`config.mk`:
```
export PLATFORM = asap7
export DESIGN_NAME = traffic_phase_scheduler
export DESIGN_NICKNAME = d
export VERILOG_FILES = /design/src/rtl/traffic_pkg.sv /design/src/rtl/phase_timer.sv /design/src/rtl/traffic_phase_scheduler.sv
export SDC_FILE = /design/constraint.sdc
export NUM_CORES = 1
export LEC_CHECK = 0
export CAP_MARGIN = 25
export CORE_MARGIN = 1
export CORE_UTILIZATION = 45
export CORNER = TC
export CTS_CLUSTER_DIAMETER = 25
export CTS_CLUSTER_SIZE = 28
export DETAILED_ROUTE_END_ITERATION = 7
export DONT_BUFFER_PORTS = 1
export GPL_TIMING_DRIVEN = 0
export SLEW_MARGIN = 10
export SYNTH_ARGS = -nofsm -noshare
export SYNTH_HDL_FRONTEND = slang
export SYNTH_SLANG_ARGS = --single-unit
```
`constraint.sdc`:
```
# times in ps, capacitances in fF
create_clock -name clk -period 366 [get_ports clk]
set_clock_uncertainty 10 [all_clocks]
set_input_delay 54.9 -clock clk [delete_from_list [all_inputs] [get_ports clk]]
set_output_delay 54.9 -clock clk [all_outputs]
set_load 0.5 [all_outputs]
```
`src/rtl/traffic_pkg.sv`:
```
// Shared state encodings and lamp patterns for the actuated intersection controller.
package traffic_pkg;

  typedef enum logic [2:0] {
    A_GRN = 3'd0,
    A_YEL = 3'd1,
    B_GRN = 3'd2,
    B_YEL = 3'd3,
    WALK  = 3'd4,
    FLASH = 3'd5,
    MAINT = 3'd6
  } state_e;

  localparam logic [2:0] RED  = 3'b100;
  localparam logic [2:0] YEL  = 3'b010;
  localparam logic [2:0] GRN  = 3'b001;
  localparam logic [2:0] DARK = 3'b000;

  localparam logic [1:0] PED_STOP = 2'b10;
  localparam logic [1:0] PED_WALK = 2'b01;
  localparam logic [1:0] PED_OFF  = 2'b00;

endpackage

```
`src/rtl/phase_timer.sv`:
```
// Per-phase tick counter: flags expiry on the tick that completes `limit` ticks,
// optionally holding at the terminal count so a resting phase can leave on any later tick.
module phase_timer #(
  parameter int unsigned CW = 4
) (
  input  logic          clk,
  input  logic          rst,
  input  logic          tick,
  input  logic          clr,
  input  logic [CW-1:0] limit,
  input  logic          sat,
  output logic          expired
);

  logic [CW-1:0] cnt_r;
  logic [CW-1:0] last_s;
  logic          at_last_s;

  assign last_s    = limit - CW'(1'b1);
  assign at_last_s = (cnt_r == last_s);
  assign expired   = tick && at_last_s;

  // Phase tick counter; clear has priority so every new phase starts from zero
  always_ff @(posedge clk or negedge rst) begin
    if (!rst) begin
      cnt_r <= {CW{1'b0}};
    end else if (clr) begin
      cnt_r <= {CW{1'b0}};
    end else if (tick) begin
      if (at_last_s) begin
        cnt_r <= sat ? cnt_r : {CW{1'b0}};
      end else begin
        cnt_r <= cnt_r + CW'(1'b1);
      end
    end else begin
      cnt_r <= cnt_r;
    end
  end

endmodule

```
`src/rtl/traffic_phase_scheduler.sv`:
```
// Demand-driven phase sequencer: A rests green until side-road or pedestrian demand,
// with an all-red flashing maintenance override. Lamps are a Moore decode of state and blk.
module traffic_phase_scheduler
  import traffic_pkg::*;
#(
  parameter int unsigned T_AGRN  = 4,
  parameter int unsigned T_AYEL  = 2,
  parameter int unsigned T_BGRN  = 3,
  parameter int unsigned T_BYEL  = 1,
  parameter int unsigned T_WALK  = 2,
  parameter int unsigned T_FLASH = 4,
  parameter int unsigned CW      = 4
) (
  input  logic       clk,
  input  logic       rst,
  input  logic       tick,
  input  logic       ped_req,
  input  logic       car_b,
  input  logic       maint,
  output logic [2:0] lightA,
  output logic [2:0] lightB,
  output logic [1:0] pedestrian,
  output logic [2:0] phase,
  output logic       ped_ack
);

  state_e        state_r;
  state_e        next_state_s;
  logic          car_pend_r;
  logic          ped_pend_r;
  logic          blk_r;
  logic          ped_ack_r;
  logic [CW-1:0] limit_s;
  logic          expired_s;
  logic          state_chg_s;
  logic          clr_s;
  logic          enter_b_s;
  logic          enter_walk_s;

  assign state_chg_s  = (next_state_s != state_r);
  // MAINT keeps the counter parked at zero so A_GRN gets its full minimum on exit
  assign clr_s        = state_chg_s || (state_r == MAINT);
  assign enter_b_s    = state_chg_s && (next_state_s == B_GRN);
  assign enter_walk_s = state_chg_s && (next_state_s == WALK);

  // Duration of the current phase in ticks
  always_comb begin
    limit_s = CW'(1'b1);
    case (state_r)
      A_GRN:   limit_s = CW'(T_AGRN);
      A_YEL:   limit_s = CW'(T_AYEL);
      B_GRN:   limit_s = CW'(T_BGRN);
      B_YEL:   limit_s = CW'(T_BYEL);
      WALK:    limit_s = CW'(T_WALK);
      FLASH:   limit_s = CW'(T_FLASH);
      default: limit_s = CW'(1'b1);
    endcase
  end

  phase_timer #(
    .CW(CW)
  ) u_timer (
    .clk    (clk),
    .rst    (rst),
    .tick   (tick),
    .clr    (clr_s),
    .limit  (limit_s),
    .sat    (state_r == A_GRN),
    .expired(expired_s)
  );

  // State register
  always_ff @(posedge clk or negedge rst) begin
    if (!rst) begin
      state_r <= A_GRN;
    end else begin
      state_r <= next_state_s;
    end
  end

  // Next-state selection; maintenance overrides any expiry in the same cycle
  always_comb begin
    next_state_s = state_r;
    if (maint) begin
      next_state_s = MAINT;
    end else begin
      case (state_r)
        A_GRN: begin
          if (expired_s && (car_pend_r || ped_pend_r)) next_state_s = A_YEL;
          else                                          next_state_s = A_GRN;
        end
        A_YEL: begin
          if (!expired_s)     next_state_s = A_YEL;
          else if (car_pend_r) next_state_s = B_GRN;
          else                 next_state_s = WALK;
        end
        B_GRN: begin
          if (expired_s) next_state_s = B_YEL;
          else           next_state_s = B_GRN;
        end
        B_YEL: begin
          if (!expired_s)     next_state_s = B_YEL;
          else if (ped_pend_r) next_state_s = WALK;
          else                 next_state_s = A_GRN;
        end
        WALK: begin
          if (expired_s) next_state_s = FLASH;
          else           next_state_s = WALK;
        end
        FLASH: begin
          if (expired_s) next_state_s = A_GRN;
          else           next_state_s = FLASH;
        end
        MAINT:   next_state_s = A_GRN;
        default: next_state_s = A_GRN;
      endcase
    end
  end

  // Request latches (serving clear beats a same-cycle request), walk acknowledge, flash bit
  always_ff @(posedge clk or negedge rst) begin
    if (!rst) begin
      car_pend_r <= 1'b0;
      ped_pend_r <= 1'b0;
      ped_ack_r  <= 1'b0;
      blk_r      <= 1'b0;
    end else begin
      if (enter_b_s)  car_pend_r <= 1'b0;
      else if (car_b) car_pend_r <= 1'b1;
      else            car_pend_r <= car_pend_r;

      if (enter_walk_s) ped_pend_r <= 1'b0;
      else if (ped_req) ped_pend_r <= 1'b1;
      else              ped_pend_r <= ped_pend_r;

      ped_ack_r <= enter_walk_s;

      if (state_chg_s)                                       blk_r <= 1'b0;
      else if (tick && (state_r == FLASH || state_r == MAINT)) blk_r <= ~blk_r;
      else                                                   blk_r <= blk_r;
    end
  end

  // Lamp decode from registered state and flash bit
  always_comb begin
    lightA     = GRN;
    lightB     = RED;
    pedestrian = PED_STOP;
    case (state_r)
      A_GRN: begin lightA = GRN; lightB = RED; pedestrian = PED_STOP; end
      A_YEL: begin lightA = YEL; lightB = RED; pedestrian = PED_STOP; end
      B_GRN: begin lightA = RED; lightB = GRN; pedestrian = PED_STOP; end
      B_YEL: begin lightA = RED; lightB = YEL; pedestrian = PED_STOP; end
      WALK:  begin lightA = RED; lightB = RED; pedestrian = PED_WALK; end
      FLASH: begin
        lightA     = RED;
        lightB     = RED;
        pedestrian = blk_r ? PED_OFF : PED_STOP;
      end
      MAINT: begin
        if (blk_r) begin
          lightA = DARK; lightB = DARK; pedestrian = PED_OFF;
        end else begin
          lightA = RED;  lightB = RED;  pedestrian = PED_STOP;
        end
      end
      default: begin lightA = RED; lightB = RED; pedestrian = PED_STOP; end
    endcase
  end

  assign phase   = state_r;
  assign ped_ack = ped_ack_r;

endmodule

```
==> summary.txt, run 1 <==
Status
  – Status: complete, no violations

Die
  – I/O pin count: 18
  – Die area: 61.2 µm²
  – Core Region: around 33 µm²
  – Core Rows: 21
  – Die width: just under 8 µm
  – Starting density of the core: 0.466
  – Die Y: approximately 7.8 µm

Drt
  – Via count: between 1000 and 1500
  – Final wirelength: between 200 and 300 µm
  – DRT iter0 DRCs: 45
  – DR pass1 iterations: 2
  – # DRC: 0
  – Routed Antenna Nets: 0
  – Vias per cell: between 6 and 7
  – Drt wl/cell: ~1.6 µm

Worst hold path
  – Worst Hold Class: in2async

Placement
  – Count of input and output buffers: 0
  – Placed cell area: 16.9 µm²
  – GP Congestion: 0.494
  – Hpwl dp: 231 µm

STA
  – Final hold violation count: 0
  – Pins Over Slew Limit: 0
  – RSZ-0062 raised after global routing: no
  – WHS: 0.0822 ps
  – Fin crit period: roughly 350 ps
  – Max Clk Rate: about 2900 MHz
  – Final-report setup violation count: 0
  – Final Cycle Share: 0.943
  – Setup_tns: 0 ps
  – Slew @ Worst Pin: around 73 ps
  – Slew margin rel.: 0.771

Critical path
  – Setup crit end kind: register
  – CP required: approximately 380 ps
  – CP Max Fanout: 10
  – R2r setup slk: 21 ps
  – WP data arrival: roughly 360 ps
  – CP startpoint kind: register
  – Worst setup path class: reg2reg

Pwr
  – Leak: between 10 and 15 nW
  – Switching share of total power: 0.441
  – Peak VDD IR: 3.61 mV
  – Clock power frac: 0.141
  – Power Density: ~9000 nW/µm²
  – Register share of total power: 0.247
  – Comb pwr share: 0.612
  – Net switching power: a little over 70 µW
  – Cell Int Power: around 90 µW

Yosys
  – Register area share after synthesis: 0.273
  – Syn_area_per_cell: 0.125 µm²
  – Top-count cell post-synth: NOR2x1
  – Synth area leader: DFFASRHQNx1
  – Async SR Flop Fraction: 1.00
  – Top post-synthesis cells by count: NOR2x1 (13), AND3x1 (11), DFFASRHQNx1 (11), INVx1 (10)
  – Synth top area cells: DFFASRHQNx1 (27%), NOR2x1 (7.4%), AND3x1 (6.3%)
  – Yosys Warn Count: 1
  – FF+latch count, synth: 11
  – Share of the synthesized area in the top cell type: 0.273
  – Post-Syn Instances: 122
  – Ys flop type: DFFASRHQNx1
  – Synthesized area: ~15 µm²
  – Number of distinct library cells after synthesis: 33

Global routing
  – Total GRT Usage: 0.0635
  – Number of global-route vias before repair: a little over 1000
  – Congestion Overflow GR: 0
  – First-pass GRT wire length: 481 µm
  – Largest net degree at the start of global routing: 12

Clocking
  – Worst skew pair latency: between 40 and 50 ps
  – CTS Root Cell: BUFx2
  – H-Tree Depth: 1
  – Clk slew on worst S/H paths: between 20 and 25 ps
  – Clock Tree Buf Depth: 2
  – Total CTS buffers: 3
  – Num Clock Sinks: 11
  – CTS tree: built

Finish
  – Layout cell share with drive strength beyond 1: 0.312
  – Area grow syn2layout: 13.9%
  – Design Area, Final: between 15 and 20 µm²
  – Final Net Count: between 100 and 150
  – Diode count: 0

Job
  – Max-Cap Viols: 0
metal layers:
| metal | GRT usage | up-vias | part of all wire | wire length [µm] |
|---|---|---|---|---|
| M2 | 0.128 | 617 | 0.35 | 101 |
| M4 | 0.0396 | 12 | 0.11 | 33 |
| M5 | 0.0130 | 0 | 0.034 | 10 |
| M6 | 0 | 0 | 0 | 0 |
| M7 | 0 | - | 0 | 0 |
| M1 | - | 440 | - | - |
| M3 | 0.131 | 58 | 0.50 | 145 |
power by group through the flow:
stage | registers [mW] | logic (mW) | clock network, mW
after floorplan | 0.0406 | 0.0876 | 0
after global placement | 0.0414 | 0.0964 | 0
after detailed placement | 0.0414 | 0.0966 | 0
after CTS | 0.0398 | 0.0991 | 0.0234
after global routing | 0.0401 | 0.104 | 0.0241
final | 0.0398 | 0.0985 | 0.0227
stage by stage:
step | instances | setup WS (ps) | utilization | total power [mW]
5_1_grt | 180 | 13.3 | 0.530 | 0.168
4_1_cts | 180 | 20.6 | 0.530 | 0.162
2_1_floorplan | 132 | 20.9 | - | 0.128
3_5_place_dp | 174 | -1.28 | 0.517 | 0.138
6_report | 180 | 20.8 | 0.530 | 0.161
3_3_place_gp | 174 | 0.225 | 0.517 | 0.138
repair_timing:
action                                  4_1_cts  5_1_grt
endpoints found under the setup margin        2        0
resized for setup                             0        0
hold buffers                                  1        0
hold endpoints to repair                     11        0
setup buffers                                 1        0
placed cells by master (no fill, tap or decap), types with 6 or more instances in the layout:
cell type     n
AND2x2        6
AO21x1        7
AND3x1       11
TIEHIx1      11
NOR2x1       13
INVx1        10
OA21x2        6
BUFx2        12
AOI21x1       6
DFFASRHQNx1  11
state kept, by name (all words and copies together), names as in the netlist:
register / count
ped_ack: 1
u_timer.cnt_r: 4
ped_pend_r: 1
blk_r: 1
phase: 3
car_pend_r: 1
worst max-delay path: stages, from the launching register on:
cell and delay (ps):
DFFASRHQNx1 67, BUFx6f 28, AND2x4 24, AO21x1 20
OR4x2 54, OR5x1 58, NAND3x1 25, NOR3x2 23
AOI21x1 15
cells by family (layout without fill, tap and decap cells):
group,after synthesis,in the layout,synth area share
simple gates,52,52,0.330
compound gates,31,31,0.245
buf+inv,22,28,0.0955
flops,11,11,0.273
xor+xnor,5,5,0.0525
other cells,1,11,0.00287
worst paths after layout:
check,startpoint,endpoint,cells past startpoint
worst min register to register,car_pend_r$_DFFE_PN0P_,car_pend_r$_DFFE_PN0P_,1
worst max register to register,phase[2]$_DFF_PN0_,ped_pend_r$_DFFE_PN0P_,8
min in group clk,ped_req,ped_pend_r$_DFFE_PN0P_,2
max in group asynchronous,rst,phase[1]$_DFF_PN0_,1
worst max-delay path,phase[2]$_DFF_PN0_,ped_pend_r$_DFFE_PN0P_,8
worst min-delay path,rst,u_timer.cnt_r[2]$_DFFE_PN0P_,1
final cells by class:
class                      instances  area, µm²
tie                               11      0.481
multi-input combinational         88       9.59
inverter                          12      0.569
timing repair buffer               2      0.160
buffer                            10      0.889
tap                               42       1.22
sequential                        11       4.17
clock buffer                       4      0.292
fill                             197       15.4
Note: power is estimated with default switching activity, not from simulation.
==> run 2, diff against run 1 <==
Settings changed: CTS_BUF_LIST from default to BUFx8_ASAP7_75t_R, PLACE_DENSITY from default to 0.67.
==> summary.txt, run 2 (same netlist as run 1, synthesis figures left out) <==
Status
  – Status: complete, no violations

STA
  – RSZ-0062 raised after global routing: no
  – Final hold violation count: 0
  – Final-report setup violation count: 0
  – Setup_tns: 0 ps
  – Fin crit period: roughly 360 ps
  – Slew margin rel.: 0.759
  – Pins Over Slew Limit: 0
  – Slew @ Worst Pin: 77.2 ps
  – Final Cycle Share: 0.970
  – Max Clk Rate: roughly 2800 MHz
  – Final WS setup: roughly 11 ps

Pwr
  – Leak: 12.2 nW
  – Clock power frac: 0.235
  – Net switching power: around 73 µW
  – Comb pwr share: 0.538
  – Register share of total power: 0.226
  – Peak VDD IR: approximately 5.8 mV
  – Cell Int Power: 107 µW
  – Switching share of total power: 0.406
  – Power Density: between 10000 and 15000 nW/µm²

Global routing
  – Largest net degree at the start of global routing: 12
  – Total GRT Usage: 0.0647
  – First-pass GRT wire length: between 400 and 500 µm
  – Congestion Overflow GR: 0
  – Number of global-route vias before repair: 1037

Clocking
  – Setup repair bufs after CTS: 0
  – CTS tree: built
  – Clk slew on worst S/H paths: around 12 ps
  – H-Tree Depth: 1
  – Num Clock Sinks: 11
  – Worst skew pair latency: ~43 ps
  – Clock Tree Buf Depth: 2
  – Total CTS buffers: 3
  – CTS Root Cell: BUFx8

Critical path
  – Worst Setup EP: u_timer.cnt_r[1]$_DFFE_PN0P_
  – CP required: approximately 380 ps
  – Reg2Reg Launch Point: phase[0]$_DFF_PN0_
  – WP data arrival: approximately 370 ps
  – CP Max Fanout: 10
  – Worst R2R Path Depth: 8
  – Setup crit end kind: register
  – Worst setup path class: reg2reg
  – R2R Path End: u_timer.cnt_r[1]$_DFFE_PN0P_
  – Critical Path Start: phase[0]$_DFF_PN0_
  – CP startpoint kind: register
  – R2r setup slk: ~11 ps

Drt
  – # DRC: 0
  – DR pass1 iterations: 4
  – Final wirelength: 299 µm
  – Drt wl/cell: approximately 1.7 µm
  – M4 wire length: around 29 µm
  – Routed Antenna Nets: 0
  – Vias per cell: between 6 and 7
  – DR WL M3: 143 µm
  – Via count: roughly 1100
  – M2 WL: 112 µm
  – DRT iter0 DRCs: 42

Worst hold path
  – Worst Hold Class: in2reg

Placement
  – Count of input and output buffers: 0
  – GP Congestion: 0.495
  – Dpl ws: -0.478 ps
  – Placed cell area: 16.9 µm²
  – Hpwl dp: between 200 and 250 µm

Finish
  – Commonest non-fill, non-tap cells in the layout: NOR2x1 (13), INVx1 (11), AND3x1 (11), DFFASRHQNx1 (11), TIEHIx1 (11)
  – Reg with most FFs: u_timer.cnt_r
  – Filler cell count: about 200
  – Layout cell share with drive strength beyond 1: 0.299
  – Final Net Count: 144
  – Commonest non-fill, non-tap cell in the layout: NOR2x1
  – Area grow syn2layout: 15.2%
  – Post-route core utilization: 0.537
  – Design Area, Final: 17.6 µm²
  – Diode count: 0
  – Max reg flops: 4

Die
  – I/O pin count: 18
  – Core Region: around 33 µm²
  – Core Rows: 21
  – Die area: between 60 and 70 µm²
  – Starting density of the core: 0.466
  – Die Y: 7.82 µm
  – Die width: just under 8 µm

Job
  – Max-Cap Viols: 0
==> run 2: cell count changes in the layout (fill, tap and decap cells not counted) <==
cell / change
INVx1: +1
BUFx8: +3
BUFx2: -5
==> run 2: how the worst min path moves through the flow <==
stage / depth (start not counted) / to / slack [ps] / start
6_report: 2 / ped_pend_r$_DFFE_PN0P_ / 3 / ped_req
5_1_grt: 2 / ped_pend_r$_DFFE_PN0P_ / 2 / ped_req
4_1_cts: 2 / ped_pend_r$_DFFE_PN0P_ / 3 / ped_req
3_5_place_dp: 0 / u_timer.cnt_r[2]$_DFFE_PN0P_ / 24 / rst
3_3_place_gp: 0 / u_timer.cnt_r[3]$_DFFE_PN0P_ / 24 / rst
2_1_floorplan: 0 / blk_r$_DFFE_PN0P_ / 24 / rst
==> run 2: power by group through the flow <==
| stage | Combinational (mW) | Clock, mW | Sequential, mW |
|---|---|---|---|
| 2_1_floorplan | 0.0876 | 0 | 0.0406 |
| 4_1_cts | 0.0973 | 0.0431 | 0.0408 |
| 3_3_place_gp | 0.0959 | 0 | 0.0412 |
| 6_report | 0.0970 | 0.0424 | 0.0408 |
| 3_5_place_dp | 0.0959 | 0 | 0.0414 |
| 5_1_grt | 0.102 | 0.0446 | 0.0412 |
==> run 2: per-stage QoR <==
stage / power, mW / hold slack, ps / cells
after floorplan: 0.128 / 23.7 / 132
after global placement: 0.137 / 24.0 / 174
after detailed placement: 0.137 / 23.9 / 174
after CTS: 0.181 / 2.70 / 179
after global routing: 0.187 / 2.04 / 179
final: 0.180 / 2.89 / 179
==> run 2: what timing repair did <==
item | in CTS | in global routing
hold buffers | 1 | 0
gates resized for setup | 0 | 1
endpoints found under the hold margin | 11 | 0
setup endpoints to repair | 0 | 4
==> run 2: area by class of cell <==
type,instances,area [µm²],share of cell area
Clock buffer,3,0.525,0.0299
Inverter,12,0.569,0.0323
Multi-Input combinational cell,88,9.59,0.546
Timing Repair Buffer,1,0.0729,0.00415
Clock inverter,1,0.0437,0.00249
Buffer,10,0.904,0.0514
Tap cell,42,1.22,0.0697
Sequential cell,11,4.17,0.237
Tie cell,11,0.481,0.0274
==> run 2: critical path, cell delays in order (launching register included) <==
cell and delay (ps):
DFFASRHQNx1 77, BUFx3 38, AO21x1 25, AO31x2 26, AND4x1 44, AND5x1 47, OAI21x1 14, AO21x1 39
NOR2x1 16
==> run 2: metal layers <==
| layer | global-route usage | up-vias | share of wire |
|---|---|---|---|
| M1 | - | 438 | - |
| M2 | 0.138 | 593 | 0.37 |
| M3 | 0.129 | 71 | 0.48 |
| M4 | 0.0278 | 19 | 0.097 |
| M5 | 0.0223 | 0 | 0.047 |
| M6 | 0 | 0 | 0 |
| M7 | 0 | - | 0 |
